===== src/rtl/tjmono_direct_pkg.sv =====
// Shared definitions for the TJ-Monopix2 direct-readout transmitter emulator.
package tjmono_direct_pkg;

  localparam int HIT_WIDTH = 32;

  // Hit word layout: {col[8:0], row[8:0], le[6:0], te[6:0]}
  localparam int COL_LSB = 23;
  localparam int ROW_LSB = 14;
  localparam int LE_LSB  = 7;
  localparam int TE_LSB  = 0;

  typedef enum logic [1:0] {
    IDLE   = 2'd0,
    FROZEN = 2'd1,
    SHIFT  = 2'd2
  } state_e;

endpackage


===== src/rtl/tjmono_sync_fifo.sv =====
// First-word fall-through synchronous FIFO; rd_data always shows the head word.
module tjmono_sync_fifo #(
  parameter int DEPTH = 16,
  parameter int WIDTH = 32,
  localparam int AW = $clog2(DEPTH)
) (
  input  logic             clk,
  input  logic             rst_n,
  input  logic             wr_en,
  input  logic [WIDTH-1:0] wr_data,
  input  logic             rd_en,
  output logic [WIDTH-1:0] rd_data,
  output logic             full,
  output logic             empty,
  output logic [AW:0]      count
);

  logic [WIDTH-1:0] mem_q [DEPTH];
  logic [AW-1:0]    wr_ptr_q;
  logic [AW-1:0]    rd_ptr_q;
  logic [AW:0]      count_q;
  logic             push;
  logic             pop;

  assign full  = (count_q == (AW+1)'(DEPTH));
  assign empty = (count_q == '0);
  assign count = count_q;
  assign rd_data = mem_q[rd_ptr_q];

  // Fullness is judged before any same-cycle pop, so a write while full is always lost.
  assign push = wr_en & ~full;
  assign pop  = rd_en & ~empty;

  always_ff @(posedge clk) begin
    if (!rst_n) begin
      wr_ptr_q <= '0;
      rd_ptr_q <= '0;
      count_q  <= '0;
    end else begin
      if (push) wr_ptr_q <= wr_ptr_q + AW'(1);
      if (pop)  rd_ptr_q <= rd_ptr_q + AW'(1);
      count_q <= count_q + (AW+1)'(push) - (AW+1)'(pop);
    end
  end

  always_ff @(posedge clk) begin
    if (push) mem_q[wr_ptr_q] <= wr_data;
  end

endmodule


===== src/rtl/tjmono_direct_tx_emu.sv =====
// Chip-side emulator of the TJ-Monopix2 token/freeze/read port: buffers hits and
// shifts one word out MSB first per accepted READ while frozen.
module tjmono_direct_tx_emu
  import tjmono_direct_pkg::*;
#(
  parameter int DEPTH     = 16,
  parameter int HIT_WIDTH = tjmono_direct_pkg::HIT_WIDTH,
  parameter int CNT_WIDTH = 16,
  localparam int AW = $clog2(DEPTH)
) (
  input  logic                 CLK,
  input  logic                 RESETB,
  input  logic [HIT_WIDTH-1:0] HIT_DATA,
  input  logic                 HIT_WE,
  output logic                 HIT_FULL,
  output logic [CNT_WIDTH-1:0] HIT_DROP_CNT,
  input  logic                 FREEZE,
  input  logic                 READ,
  output logic                 TOKEN,
  output logic                 DATA,
  output logic                 BUSY,
  output logic [CNT_WIDTH-1:0] PROTO_ERR_CNT,
  output state_e               DBG_STATE
);

  // Handshake: READ is a one-cycle strobe honoured only in FROZEN with snapshot
  // words left; the word then appears on DATA for the next 32 cycles with BUSY high.

  state_e                 state_q, state_d;
  logic [AW:0]            frz_cnt_q, frz_cnt_d;
  logic [HIT_WIDTH-1:0]   shreg_q, shreg_d;
  logic [4:0]             bit_idx_q, bit_idx_d;
  logic                   data_q, data_d;
  logic                   busy_q, busy_d;
  logic                   token_q, token_d;
  logic [CNT_WIDTH-1:0]   drop_cnt_q, perr_cnt_q;
  logic                   perr_inc;
  logic                   fifo_pop;
  logic [HIT_WIDTH-1:0]   fifo_head;
  logic                   fifo_full;
  logic                   fifo_empty;
  logic [AW:0]            fifo_count;

  tjmono_sync_fifo #(
    .DEPTH (DEPTH),
    .WIDTH (HIT_WIDTH)
  ) u_fifo (
    .clk     (CLK),
    .rst_n   (RESETB),
    .wr_en   (HIT_WE),
    .wr_data (HIT_DATA),
    .rd_en   (fifo_pop),
    .rd_data (fifo_head),
    .full    (fifo_full),
    .empty   (fifo_empty),
    .count   (fifo_count)
  );

  always_comb begin
    state_d   = state_q;
    frz_cnt_d = frz_cnt_q;
    shreg_d   = shreg_q;
    bit_idx_d = bit_idx_q;
    data_d    = 1'b0;
    busy_d    = busy_q;
    token_d   = token_q;
    fifo_pop  = 1'b0;
    perr_inc  = 1'b0;
    case (state_q)
      IDLE: begin
        token_d  = ~fifo_empty;
        perr_inc = READ;
        if (FREEZE) begin
          state_d   = FROZEN;
          frz_cnt_d = fifo_count;
        end
      end
      FROZEN: begin
        if (READ && (frz_cnt_q != '0)) begin
          fifo_pop  = 1'b1;
          shreg_d   = fifo_head;
          frz_cnt_d = frz_cnt_q - (AW+1)'(1);
          data_d    = fifo_head[HIT_WIDTH-1];
          busy_d    = 1'b1;
          bit_idx_d = 5'd31;
          state_d   = SHIFT;
        end else begin
          perr_inc = READ;
          if (!FREEZE) state_d = IDLE;
        end
        // Uses the post-pop count so TOKEN drops right after the last snapshot pop.
        token_d = (frz_cnt_d != '0);
      end
      SHIFT: begin
        perr_inc = READ;
        token_d  = (frz_cnt_q != '0);
        if (bit_idx_q == 5'd0) begin
          busy_d  = 1'b0;
          state_d = FREEZE ? FROZEN : IDLE;
        end else begin
          bit_idx_d = bit_idx_q - 5'd1;
          data_d    = shreg_q[bit_idx_q - 5'd1];
          busy_d    = 1'b1;
        end
      end
      default: state_d = IDLE;
    endcase
  end

  always_ff @(posedge CLK) begin
    if (!RESETB) begin
      state_q    <= IDLE;
      frz_cnt_q  <= '0;
      shreg_q    <= '0;
      bit_idx_q  <= '0;
      data_q     <= 1'b0;
      busy_q     <= 1'b0;
      token_q    <= 1'b0;
      drop_cnt_q <= '0;
      perr_cnt_q <= '0;
    end else begin
      state_q   <= state_d;
      frz_cnt_q <= frz_cnt_d;
      shreg_q   <= shreg_d;
      bit_idx_q <= bit_idx_d;
      data_q    <= data_d;
      busy_q    <= busy_d;
      token_q   <= token_d;
      if (HIT_WE && fifo_full && (drop_cnt_q != '1))
        drop_cnt_q <= drop_cnt_q + CNT_WIDTH'(1);
      if (perr_inc && (perr_cnt_q != '1))
        perr_cnt_q <= perr_cnt_q + CNT_WIDTH'(1);
    end
  end

  assign HIT_FULL      = fifo_full;
  assign HIT_DROP_CNT  = drop_cnt_q;
  assign TOKEN         = token_q;
  assign DATA          = data_q;
  assign BUSY          = busy_q;
  assign PROTO_ERR_CNT = perr_cnt_q;
  assign DBG_STATE     = state_q;

endmodule


===== config.mk =====
export PLATFORM = ihp-sg13g2
export DESIGN_NAME = tjmono_direct_tx_emu
export DESIGN_NICKNAME = d
export VERILOG_FILES = /design/src/rtl/tjmono_direct_pkg.sv /design/src/rtl/tjmono_sync_fifo.sv /design/src/rtl/tjmono_direct_tx_emu.sv
export SDC_FILE = /design/constraint.sdc
export NUM_CORES = 1
export LEC_CHECK = 0
export BUFFER_PORTS_ARGS = -buffer_cell sg13g2_buf_2
export CAP_MARGIN = 15
export CELL_PAD_IN_SITES_DETAIL_PLACEMENT = 1
export CELL_PAD_IN_SITES_GLOBAL_PLACEMENT = 1
export CORE_MARGIN = 20
export CORE_UTILIZATION = 50
export CTS_CLUSTER_DIAMETER = 150
export DETAILED_ROUTE_END_ITERATION = 7
export PLACE_DENSITY = 0.81
export RECOVER_POWER = 25
export SYNTH_ARGS = -nofsm -noshare
export SYNTH_HDL_FRONTEND = slang
export SYNTH_SLANG_ARGS = --single-unit

===== constraint.sdc =====
create_clock -name CLK -period 2.4 [get_ports CLK]
set_clock_uncertainty 0.15 [all_clocks]
set_input_delay 0.12 -clock CLK [delete_from_list [all_inputs] [get_ports CLK]]
set_output_delay 0.12 -clock CLK [all_outputs]
set_load 0.01 [all_outputs]

===== ihp-sg13g2_excerpts/config.mk =====
# From ihp-sg13g2/config.mk (excerpt)
# A value set with ?= is a default, which the design's own settings replace.
export DONT_USE_CELLS += \
sg13g2_lgcp_1 \
sg13g2_sighold \
sg13g2_slgcp_1 \
sg13g2_dfrbp_2
export MIN_ROUTING_LAYER    ?= Metal2
export MAX_ROUTING_LAYER    ?= Metal5

===== ihp-sg13g2_excerpts/tech.lef =====
# From ihp-sg13g2/lef/sg13g2_tech.lef (excerpt)
LAYER Metal2
  TYPE ROUTING ;
  DIRECTION VERTICAL ;
  PITCH 0.48 ;
  WIDTH 0.20 ;
END Metal2
LAYER Metal3
  TYPE ROUTING ;
  DIRECTION HORIZONTAL ;
  PITCH 0.42 ;
  WIDTH 0.20 ;
END Metal3
LAYER Metal4
  TYPE ROUTING ;
  DIRECTION VERTICAL ;
  PITCH 0.48 ;
  WIDTH 0.20 ;
END Metal4
LAYER Metal5
  TYPE ROUTING ;
  DIRECTION HORIZONTAL ;
  PITCH 0.42 ;
  WIDTH 0.20 ;
END Metal5
# From ihp-sg13g2/lef/sg13g2_stdcell.lef (excerpt)
SITE CoreSite
  CLASS CORE ;
  SIZE 0.48 BY 3.78 ;
END CoreSite

===== ihp-sg13g2_excerpts/setRC.tcl =====
# From ihp-sg13g2/setRC.tcl (excerpt)
# kohm/um and pF/um, for estimates until the routed wires are extracted.
set_layer_rc -layer Metal2 -resistance 2.53519E-03 -capacitance 1.69121E-04
set_layer_rc -layer Metal3 -resistance 1.54329E-03 -capacitance 1.82832E-04
set_layer_rc -layer Metal4 -resistance 6.31424E-04 -capacitance 1.66454E-04
set_layer_rc -layer Metal5 -resistance 6.84051E-04 -capacitance 8.57431E-05
set_wire_rc -signal -resistance 2.07259E-03 -capacitance 1.73072E-04
set_wire_rc -clock -resistance 2.48603E-03 -capacitance 1.44812E-04

===== ihp-sg13g2_excerpts/cells.lib =====
/* An excerpt, not the whole library; the values are those that the flow read. Cells: for some kinds
   of gate, the type with the most total area after synthesis. It also covers part of the worst
   setup path after synthesis. Some of that path's arcs have their delay table, with only the index
   points near the path's slews and loads. Of an arc's conditions, only those that set its delay on
   the path are kept. Other cells, attributes and tables are omitted. */
/* ihp-sg13g2/lib/sg13g2_stdcell_typ_1p20V_25C.lib */
library (sg13g2_stdcell_typ_1p20V_25C) {
  delay_model : table_lookup;
  capacitive_load_unit (1,pf);
  leakage_power_unit : "1pW";
  time_unit : "1ns";
  voltage_unit : "1V";
  nom_temperature : 25;
  nom_voltage : 1.2;
  operating_conditions (sg13g2_stdcell_typ_1p20V_25C) {
    process : 1;
    temperature : 25;
    voltage : 1.2;
  }
  lu_table_template (TIMING_DELAY_7x7ds1) {
    variable_1 : input_net_transition;
    variable_2 : total_output_net_capacitance;
  }
  cell (sg13g2_and3_1) {
    area : 12.7008;
    pin (X) {
      direction : "output";
      function : "(A*B*C)";
      max_capacitance : 0.3;
      timing () {
        related_pin : "C";
        timing_sense : positive_unate;
        timing_type : combinational;
        cell_rise (TIMING_DELAY_7x7ds1) {
          index_1 ("0.0966, 0.174");
          index_2 ("0.001, 0.0234, 0.039");
          values ( \
            "0.132, 0.208011, 0.252019", \
            "0.152779, 0.230248, 0.274508" \
          );
        }
      }
    }
    pin (A) {
      direction : "input";
      capacitance : 0.00253572;
      rise_capacitance : 0.0025286;
      fall_capacitance : 0.00254283;
    }
    pin (B) {
      direction : "input";
      capacitance : 0.00251441;
      rise_capacitance : 0.00255653;
      fall_capacitance : 0.00247229;
    }
    pin (C) {
      direction : "input";
      capacitance : 0.00252248;
      rise_capacitance : 0.00257661;
      fall_capacitance : 0.00246835;
    }
  }
  cell (sg13g2_buf_1) {
    area : 7.2576;
    cell_leakage_power : 110.317;
    pin (X) {
      direction : "output";
      function : "A";
      max_capacitance : 0.3;
    }
    pin (A) {
      direction : "input";
      capacitance : 0.00226339;
      rise_capacitance : 0.00229273;
      fall_capacitance : 0.00223405;
    }
  }
  cell (sg13g2_buf_4) {
    area : 14.5152;
    pin (X) {
      direction : "output";
      function : "A";
      max_capacitance : 1.2;
      timing () {
        related_pin : "A";
        timing_sense : positive_unate;
        timing_type : combinational;
        cell_rise (TIMING_DELAY_7x7ds1) {
          index_1 ("0.0186, 0.0966");
          index_2 ("0.001, 0.0936");
          values ( \
            "0.0708627, 0.146472", \
            "0.112562, 0.189354" \
          );
        }
      }
    }
    pin (A) {
      direction : "input";
      capacitance : 0.00370215;
      rise_capacitance : 0.0038592;
      fall_capacitance : 0.00354511;
    }
  }
  cell (sg13g2_dfrbpq_1) {
    area : 48.9888;
    cell_leakage_power : 510.516;
    pin (Q) {
      direction : "output";
      function : "IQ";
      max_capacitance : 0.3;
      timing () {
        related_pin : "CLK";
        timing_sense : non_unate;
        timing_type : rising_edge;
        cell_rise (TIMING_DELAY_7x7ds1) {
          index_1 ("0.0186, 0.0966, 0.174");
          index_2 ("0.001, 0.0234, 0.039");
          values ( \
            "0.156312, 0.221556, 0.264872", \
            "0.193883, 0.259702, 0.303134", \
            "0.219552, 0.28525, 0.328671" \
          );
        }
      }
    }
    pin (CLK) {
      direction : "input";
      capacitance : 0.00276968;
      rise_capacitance : 0.00296935;
      fall_capacitance : 0.00253673;
    }
    pin (D) {
      direction : "input";
      capacitance : 0.00141962;
      rise_capacitance : 0.00140953;
      fall_capacitance : 0.00142972;
    }
    pin (RESET_B) {
      direction : "input";
      capacitance : 0.00508666;
      rise_capacitance : 0.00509659;
      fall_capacitance : 0.00507838;
    }
    ff (IQ,IQN) {
      clear : "RESET_B'";
      clocked_on : "CLK";
      next_state : "D";
    }
  }
  cell (sg13g2_mux2_1) {
    area : 18.144;
    cell_leakage_power : 246.339;
    pin (X) {
      direction : "output";
      function : "(!S*A0)+(S*A1)";
      max_capacitance : 0.3;
      timing () {
        related_pin : "S";
        timing_sense : negative_unate;
        timing_type : combinational;
        when : "(A0 * !A1)";
        cell_fall (TIMING_DELAY_7x7ds1) {
          index_1 ("0.0186, 0.0966, 0.174");
          index_2 ("0.001, 0.0234, 0.039");
          values ( \
            "0.138607, 0.204684, 0.240811", \
            "0.171992, 0.237997, 0.274246", \
            "0.193266, 0.259153, 0.295551" \
          );
        }
      }
    }
    pin (A0) {
      direction : "input";
      capacitance : 0.00278055;
      rise_capacitance : 0.00282301;
      fall_capacitance : 0.00273808;
    }
    pin (A1) {
      direction : "input";
      capacitance : 0.00288461;
      rise_capacitance : 0.0029269;
      fall_capacitance : 0.00284232;
    }
    pin (S) {
      direction : "input";
      capacitance : 0.00505031;
      rise_capacitance : 0.00509659;
      fall_capacitance : 0.00500403;
    }
  }
  cell (sg13g2_nand2_1) {
    area : 7.2576;
    cell_leakage_power : 81.2456;
    pin (Y) {
      direction : "output";
      function : "!(A*B)";
      max_capacitance : 0.3;
    }
    pin (A) {
      direction : "input";
      capacitance : 0.00288593;
      rise_capacitance : 0.00292764;
      fall_capacitance : 0.00284422;
    }
    pin (B) {
      direction : "input";
      capacitance : 0.00297812;
      rise_capacitance : 0.00309603;
      fall_capacitance : 0.0028602;
    }
  }
  cell (sg13g2_nor3_2) {
    area : 16.3296;
    pin (Y) {
      direction : "output";
      function : "!(A+B+C)";
      max_capacitance : 0.6;
      timing () {
        related_pin : "C";
        timing_sense : negative_unate;
        timing_type : combinational;
        cell_rise (TIMING_DELAY_7x7ds1) {
          index_1 ("0.0186, 0.0966");
          index_2 ("0.001, 0.0468, 0.078");
          values ( \
            "0.0462979, 0.253526, 0.390759", \
            "0.0695274, 0.282839, 0.420789" \
          );
        }
      }
    }
    pin (A) {
      direction : "input";
      capacitance : 0.00575969;
      rise_capacitance : 0.00569391;
      fall_capacitance : 0.00582547;
    }
    pin (B) {
      direction : "input";
      capacitance : 0.0057518;
      rise_capacitance : 0.00575015;
      fall_capacitance : 0.00575344;
    }
    pin (C) {
      direction : "input";
      capacitance : 0.00557185;
      rise_capacitance : 0.00574315;
      fall_capacitance : 0.00540054;
    }
  }
  cell (sg13g2_o21ai_1) {
    area : 9.072;
    pin (Y) {
      direction : "output";
      function : "!((A1+A2)*B1)";
      max_capacitance : 0.3;
      timing () {
        related_pin : "A2";
        timing_sense : negative_unate;
        timing_type : combinational;
        cell_fall (TIMING_DELAY_7x7ds1) {
          index_1 ("0.0186, 0.0966");
          index_2 ("0.001, 0.0234");
          values ( \
            "0.0393224, 0.133673", \
            "0.0625656, 0.168741" \
          );
        }
      }
    }
    pin (A1) {
      direction : "input";
      capacitance : 0.00337155;
      rise_capacitance : 0.00346418;
      fall_capacitance : 0.00327892;
    }
    pin (A2) {
      direction : "input";
      capacitance : 0.0033406;
      rise_capacitance : 0.00352754;
      fall_capacitance : 0.00315366;
    }
    pin (B1) {
      direction : "input";
      capacitance : 0.00320963;
      rise_capacitance : 0.00329962;
      fall_capacitance : 0.00311964;
    }
  }
  cell (sg13g2_or4_1) {
    area : 14.5152;
    pin (X) {
      direction : "output";
      function : "(A+B+C+D)";
      max_capacitance : 0.3;
      timing () {
        related_pin : "A";
        timing_sense : positive_unate;
        timing_type : combinational;
        cell_rise (TIMING_DELAY_7x7ds1) {
          index_1 ("0.0186, 0.0966");
          index_2 ("0.001, 0.0234, 0.039");
          values ( \
            "0.06755, 0.137191, 0.181376", \
            "0.11063, 0.180118, 0.224318" \
          );
        }
      }
    }
    pin (A) {
      direction : "input";
      capacitance : 0.00258785;
      rise_capacitance : 0.00260102;
      fall_capacitance : 0.00257468;
    }
    pin (B) {
      direction : "input";
      capacitance : 0.00249715;
      rise_capacitance : 0.00253225;
      fall_capacitance : 0.00246206;
    }
    pin (C) {
      direction : "input";
      capacitance : 0.00246439;
      rise_capacitance : 0.00251537;
      fall_capacitance : 0.00241342;
    }
    pin (D) {
      direction : "input";
      capacitance : 0.00238229;
      rise_capacitance : 0.00248657;
      fall_capacitance : 0.00227801;
    }
  }
}

Yosys cells after proc, flatten, opt, wreduce, memory -nomap -nowiden
Memories as Yosys holds them, arrays and structs flattened. A register that Yosys moved wholly into a read port is not among the register bits.
Index checks and enable logic that the tools add are counted.
- add/subtract/negate cells: 8
- order comparisons: 1
- equality and inequality tests: 10
- mux-type cells: 30
- bitwise operators: 4
- reduce and logical (&&, ||, !) cells: 18
- operators with widths (cell ; count):
    adder 16 x 1 -> 16 bit (second input constant) ; 2
    != test 16 bit (second input constant) ; 2
    2-to-1 mux 5 bit ; 5
    one-hot mux 5 bit (2 select lines) ; 2
    2-to-1 mux 1 bit ; 11
    zero test 5 bit ; 2
    nonzero test 5 bit ; 2
    subtractor 5 x 1 -> 5 bit (second input constant) ; 2
    adder 4 x 1 -> 4 bit (second input constant) ; 2
    2-to-1 mux 2 bit ; 4
    2-to-1 mux 4 bit ; 2
    != test 2 bit (second input constant) ; 4
    < comparator 5 x 6 -> 1 bit (second input constant) ; 1
    one-hot mux 1 bit (2 select lines) ; 3
    one-hot mux 2 bit (3 select lines) ; 1
    AND reduction 2 bit ; 3
    AND reduction 3 bit ; 2
    adder 5 x 1 -> 5 bit ; 1
    binary-select mux 1 bit (select 5 bit) ; 1
    == test 5 bit (second input constant) ; 1
    subtractor 5 x 1 -> 5 bit ; 1
    logical AND 1 bit ; 4
    nonzero test 2 bit ; 2
    != test 3 bit (second input constant) ; 1
    8 further kinds ; 10
- register bits: 92
- RAM bits: 512
- bits of input ports: 37
- output and inout bits: 38
- logic and storage cells: 84
- memories kept: 1
- memories (memory ; depth ; width ; rd ports ; clocked after memory_dff ; wr ports ; line ; source):
    u_fifo.mem_q ; 16 ; 32 ; 1 ; 1 ; 1 ; tjmono_sync_fifo.sv:18 ; logic [WIDTH-1:0] mem_q [DEPTH];

Longest topological paths before layout
- word-level depth: 7
- depth in mapped cells: 10
- mapped depth without buffers: 6

By module
A second synthesis with hierarchy kept.
- cell total of the unflattened synthesis: 2014
- area total of the unflattened synthesis: 53342.5 um^2
- modules (own cells, without submodules) (module ; instances ; cells each ; area an instance (um^2) ; sequential area each (um^2)):
    tjmono_sync_fifo ; 1 ; 1556 ; 45439.2 ; 25915.1
    tjmono_direct_tx_emu ; 1 ; 458 ; 7903.3 ; 3870.1

Least setup slack after synthesis
Ideal clock, no wire load.
- path kind: reg-to-reg
- start: register u_fifo.count_q[1] (netlist: u_fifo.count[1])
- end: memory u_fifo.mem_q[12][10]
- setup time: 122 ps
- data arrival time: 1184 ps
- required time: 2128 ps
- path slack: 944 ps
- cell stages (with the launch flop): 11
- buffers on the path: 5
- clock period less this slack: 1456 ps
- path through: dfrbpq_1 > buf_4 > or4_1 > buf_2 > o21ai_1 > buf_2 > nor3_2 > and3_1 > buf_2 > buf_4 > mux2_1
- longest elaborated chain between the ends: 5
- RTL lines (item ; line ; source):
    start: declaration ; tjmono_sync_fifo.sv:21 ; logic [AW:0] count_q;
    start signal: assignment ; tjmono_sync_fifo.sv:42 ; count_q <= count_q + (AW+1)'(push) - (AW+1)'(pop);
    == test 5 bit ; tjmono_sync_fifo.sv:25 ; assign full = (count_q == (AW+1)'(DEPTH));
    NOT 1 bit ; tjmono_sync_fifo.sv:31 ; assign push = wr_en & ~full;
    bitwise AND 1 bit ; tjmono_sync_fifo.sv:31 ;
    2-to-1 mux 1 bit ; tjmono_sync_fifo.sv:47 ; if (push) mem_q[wr_ptr_q] <= wr_data;
    2-to-1 mux 1 bit (not written as such) ; tjmono_sync_fifo.sv:47 ;
    end: declaration ; tjmono_sync_fifo.sv:18 ;
No other way between the ends.

Worst setup path after layout
- start: register u_fifo.count_q[1] (netlist: u_fifo.count[1])
- end: memory u_fifo.mem_q[12][30]
Same word-level chain as after synthesis.

Use of the excerpt's cells after synthesis
- cells by type (cell ; count ; area (um^2)):
    dfrbpq_1 ; 608 ; 29785.2
    mux2_1 ; 520 ; 9434.9
    buf_1 ; 145 ; 1052.4
    nand2_1 ; 102 ; 740.3
    buf_4 ; 35 ; 508.0
    o21ai_1 ; 25 ; 226.8
    and3_1 ; 9 ; 114.3
    or4_1 ; 3 ; 43.5
    nor3_2 ; 2 ; 32.7
    types not in the excerpt (27) ; 519 ; 9915.5
    total ; 1968 ; 51853.6

Cell delays on the worst setup path before layout
Ideal clock, no wire load.
- path kind: reg-to-reg
- launch clock arrival: 0.0000 ns
- arc by arc (cell ; arc ; transitions ; slew at the input (ns) ; load (pF) ; cell delay (ns)):
    dfrbpq_1 ; CLK->Q ; rise->rise ; 0.0000 ; 0.0039 ; 0.1557
    buf_4 ; A->X ; rise->rise ; 0.0281 ; 0.0287 ; 0.0986
    or4_1 ; A->X ; rise->rise ; 0.0457 ; 0.0027 ; 0.0877
    buf_2 ; A->X ; rise->rise ; 0.0255 ; 0.0100 ; 0.0732
    o21ai_1 ; A2->Y ; rise->fall ; 0.0326 ; 0.0026 ; 0.0503
    buf_2 ; A->X ; fall->fall ; 0.0402 ; 0.0193 ; 0.0958
    nor3_2 ; C->Y ; fall->rise ; 0.0428 ; 0.0102 ; 0.0955
    and3_1 ; C->X ; rise->rise ; 0.1043 ; 0.0027 ; 0.1397
    buf_2 ; A->X ; rise->rise ; 0.0326 ; 0.0218 ; 0.0947
    buf_4 ; A->X ; rise->rise ; 0.0558 ; 0.0510 ; 0.1318
    mux2_1 ; S->X ; rise->fall ; 0.0674 ; 0.0014 ; 0.1608
- data arrival time: 1.1838 ns
- required time: 2.1278 ns
- path slack: 0.9440 ns

==> results.py <==
metrics = {
    "pwr": {
        "powerDensity_mw_per_mm2": 420.6,
        "p_comb_frac": 0.066,
        "vdd_drop_max_uv": 6241,
        "switching_share": 0.1585,
        "power_frac_clock": 0.343,
        "seq_power_share": 0.591,
        "power.leakage_uw": 2.725,
        "power_switching_uw": 4095,
        "cellInternalPower_uw": 21740,
    },
    "timing": {
        "hold_violations": 0,
        "fin_crit_ns": 2.138,
        "tns_ns": 0,
        "slew_headroom": 0.7852,
        "drv_slew": 0,
        "max_freq_ghz": 0.4677,
        "rsz0062_at_grt": "no",
        "drv_fanout": 1,
        "post-route-period-util": 0.8908,
        "worst_slew_pin_slew_ns": 0.5385,
        "setup_viol": 0,
    },
    "setup_path": {
        "crit_path_top_delay_cell": "and3_1",
        "path_class": "reg2reg",
        "start_kind": "flip-flop",
        "cp_data_required_time_ns": 2.46,
        "cp-end-kind": "flip-flop",
        "cp_max_fo": 8,
        "cp.arrival_ns": 2.20,
        "cp_cell_sequence": "or4_1, o21ai_1, nor3_2, and3_1, buf_4, buf_2, mux2_1",
        "max_stage_delay_ns": 0.41,
    },
    "floorplan": {
        "nWellTaps": 0,
        "row_count": 84,
        "die-area_sq_mm": 0.1311,
        "die_w_um": 362.0,
        "die_y_um": 362.0,
        "core_area_sq_mm": 0.1021,
        "boundaryPins": 75,
        "initial_core_util": 0.5078,
    },
    "global_route": {
        "grt_remaining_overflow": 0,
        "antenna_found_initial": 0,
        "grt_pass1_vias": 19010,
        "grtUsageTotal": 0.09525,
        "grt_pass1_wl_um": 146800,
        "grt_max_degree": 17,
    },
    "cells_and_area": {
        "final_nets": 2823,
        "register_area_sq_mm": 0.02979,
        "post_route_cells_drive_above_1_share": 0.06815,
        "fin_cells": 2788,
        "multi_input_area_sq_mm": 0.01948,
        "final_core_util": 0.6017,
        "diodes": 0,
        "area_growth_pct": 18.49,
        "fill_cells": 5603,
    },
    "min_path": {
        "hold_path_class": "in2reg",
    },
    "clocking": {
        "cts_setup_buffers": 0,
        "cts_hold_buf": 35,
        "htreeDepth": 4,
        "clkSinkCount": 608,
        "clockBufferDepth": 3,
        "numCtsBuffers": 93,
        "clock-root-buffer": "buf_16",
        "cts-resized-gates": 0,
        "clk_pin_slew_ns": 0.03,
        "clkLatencyLatePin_ns": 0.33,
        "cts_tree": "done",
    },
    "place": {
        "dpl.hpwl_um": 72290,
        "port_buffers": 74,
        "gp_congestion": 0.4839,
        "dp.cells": 2656,
    },
    "drt": {
        "via_per_inst": 6.038,
        "drt-initial-drc-count": 606,
        "wirelength_um": 95820,
        "drcViolationCount": 0,
        "vias": 16830,
        "dr.pass1.iters": 4,
        "ant_nets": 0,
        "post_drt_wl_per_cell_um": 34.37,
    },
    "logic_synthesis": {
        "synth_cells": 1968,
        "synth_top_flop_cell": "dfrbpq_1",
        "yosysTopAreaCellShare": 0.5744,
        "synth_area_per_cell_sq_um": 26.35,
        "synth-seq-cells": 608,
        "synthTopCellsByCount": "dfrbpq_1, mux2_1, mux4_1",
        "ys_seq_area_frac": 0.5744,
        "synth_most_common_cell": "dfrbpq_1",
        "yosys_warnings": 1,
        "yosys.area.top_type": "dfrbpq_1",
        "netlist_area_sq_mm": 0.05185,
        "synth.area.top_cells": "dfrbpq_1, mux2_1, mux4_1, buf_1, nand2_1",
        "yosys.cell_types.count": 36,
    },
    "outcome": {
        "outcome": "finished with violations",
        "violations": "max-fanout violations",
    },
    "job": {
        "maxCapViolations": 0,
    },
}
## sequential cells by signal, summed over array words and instances, names as in the netlist, 2 cells and up, named ones only
name and flops:
u_fifo.mem_q 512, u_fifo.wr_ptr_q 4, DBG_STATE 2, HIT_DROP_CNT 16
u_fifo.rd_ptr_q 4, u_fifo.count 5, PROTO_ERR_CNT 16, frz_cnt_q 5
shreg_q 32, bit_idx_q 5
## metal layers
layer / wire length (um) / GRT usage / vias up / part of all wire
Metal3: 41470 / 0.1509 / 145 / 0.43
Metal5: 10 / 0 / - / 0.00010
Metal4: 1051 / 0.0004811 / 2 / 0.011
Metal1: - / - / 8784 / -
Metal2: 53290 / 0.2382 / 7902 / 0.56
## placed cells by master (no fill, tap or decap), drive strengths merged, types with 6 or more instances in the layout
cell type and instances:
xnor2 14, nor3 12, nand2 102, dfrbpq 608, inv 24, buf 418, o21ai 25, nand4 14
nand3b 6, dlygate4sd3 35, nor2b 8, and3 9, mux4 162, nor2 64, xor2 21, mux2 520
and2 15, tiehi 608, nand3 53, a21oi 27, a221oi 9, nand2b 8
## critical path: cells and delay by family (launching register included)
family,cells,cell delay [ns]
AO/OA/AOI/OAI,1,0.22
buffers and inverters,2,0.41
flip-flops,1,0.27
multiplexers,1,0.19
AND/OR/NAND/NOR,3,0.79
## kinds of logic after synthesis
| family | Yosys count | share of synthesized area |
|---|---|---|
| buffers and inverters | 264 | 0.04899 |
| DFF | 608 | 0.5744 |
| AOI/OAI and AO/OA | 69 | 0.01354 |
| other | 1 | 0.0001400 |
| muxes | 682 | 0.3010 |
| xor gates and xnor gates | 35 | 0.009797 |
| and+or+nand+nor | 309 | 0.05214 |
## final timing paths
path | startpoint | endpoint | slack (ns) | cells after the start
hold reg to reg | shreg_q[12] | shreg_q[12] | 0.14 | 2
setup / recovery | u_fifo.count[1] | u_fifo.mem_q[12][30] | 0.26 | 7
hold / removal | HIT_DATA[3] | u_fifo.mem_q[7][3] | 0.05 | 3
setup reg to reg | u_fifo.count[1] | u_fifo.mem_q[12][30] | 0.26 | 7
## power groups by stage
stage / logic (uW) / registers (uW) / clock network [uW]
detailed placement: 1650 / 15400 / 0
global placement: 1590 / 15300 / 0
finish: 1700 / 15300 / 8870
global route: 1860 / 15300 / 9300
CTS: 1700 / 15300 / 8950
floorplan: 1290 / 15200 / 0
## area by class of cell
cell class | instances | share of cell area
clock buffer | 97 | 0.07161
sequential | 608 | 0.4848
tie | 608 | 0.07182
multi-input combinational | 1095 | 0.3171
timing repair buffer | 356 | 0.05256
inverter | 24 | 0.002126
## through the flow
step,power (uW),hold WS (ns),cell area [sq um],setup slack (ns)
floorplan,16500,0.05655,56260,0.9440
global placement,16910,0.1322,56600,0.4227
detailed placement,17020,0.1345,56600,0.3236
CTS,25920,0.008800,61570,0.3101
global route,26490,0.02700,61440,0.1341
finish,25840,0.05177,61440,0.2620
No activity file was read; power rests on OpenSTA's default activity.
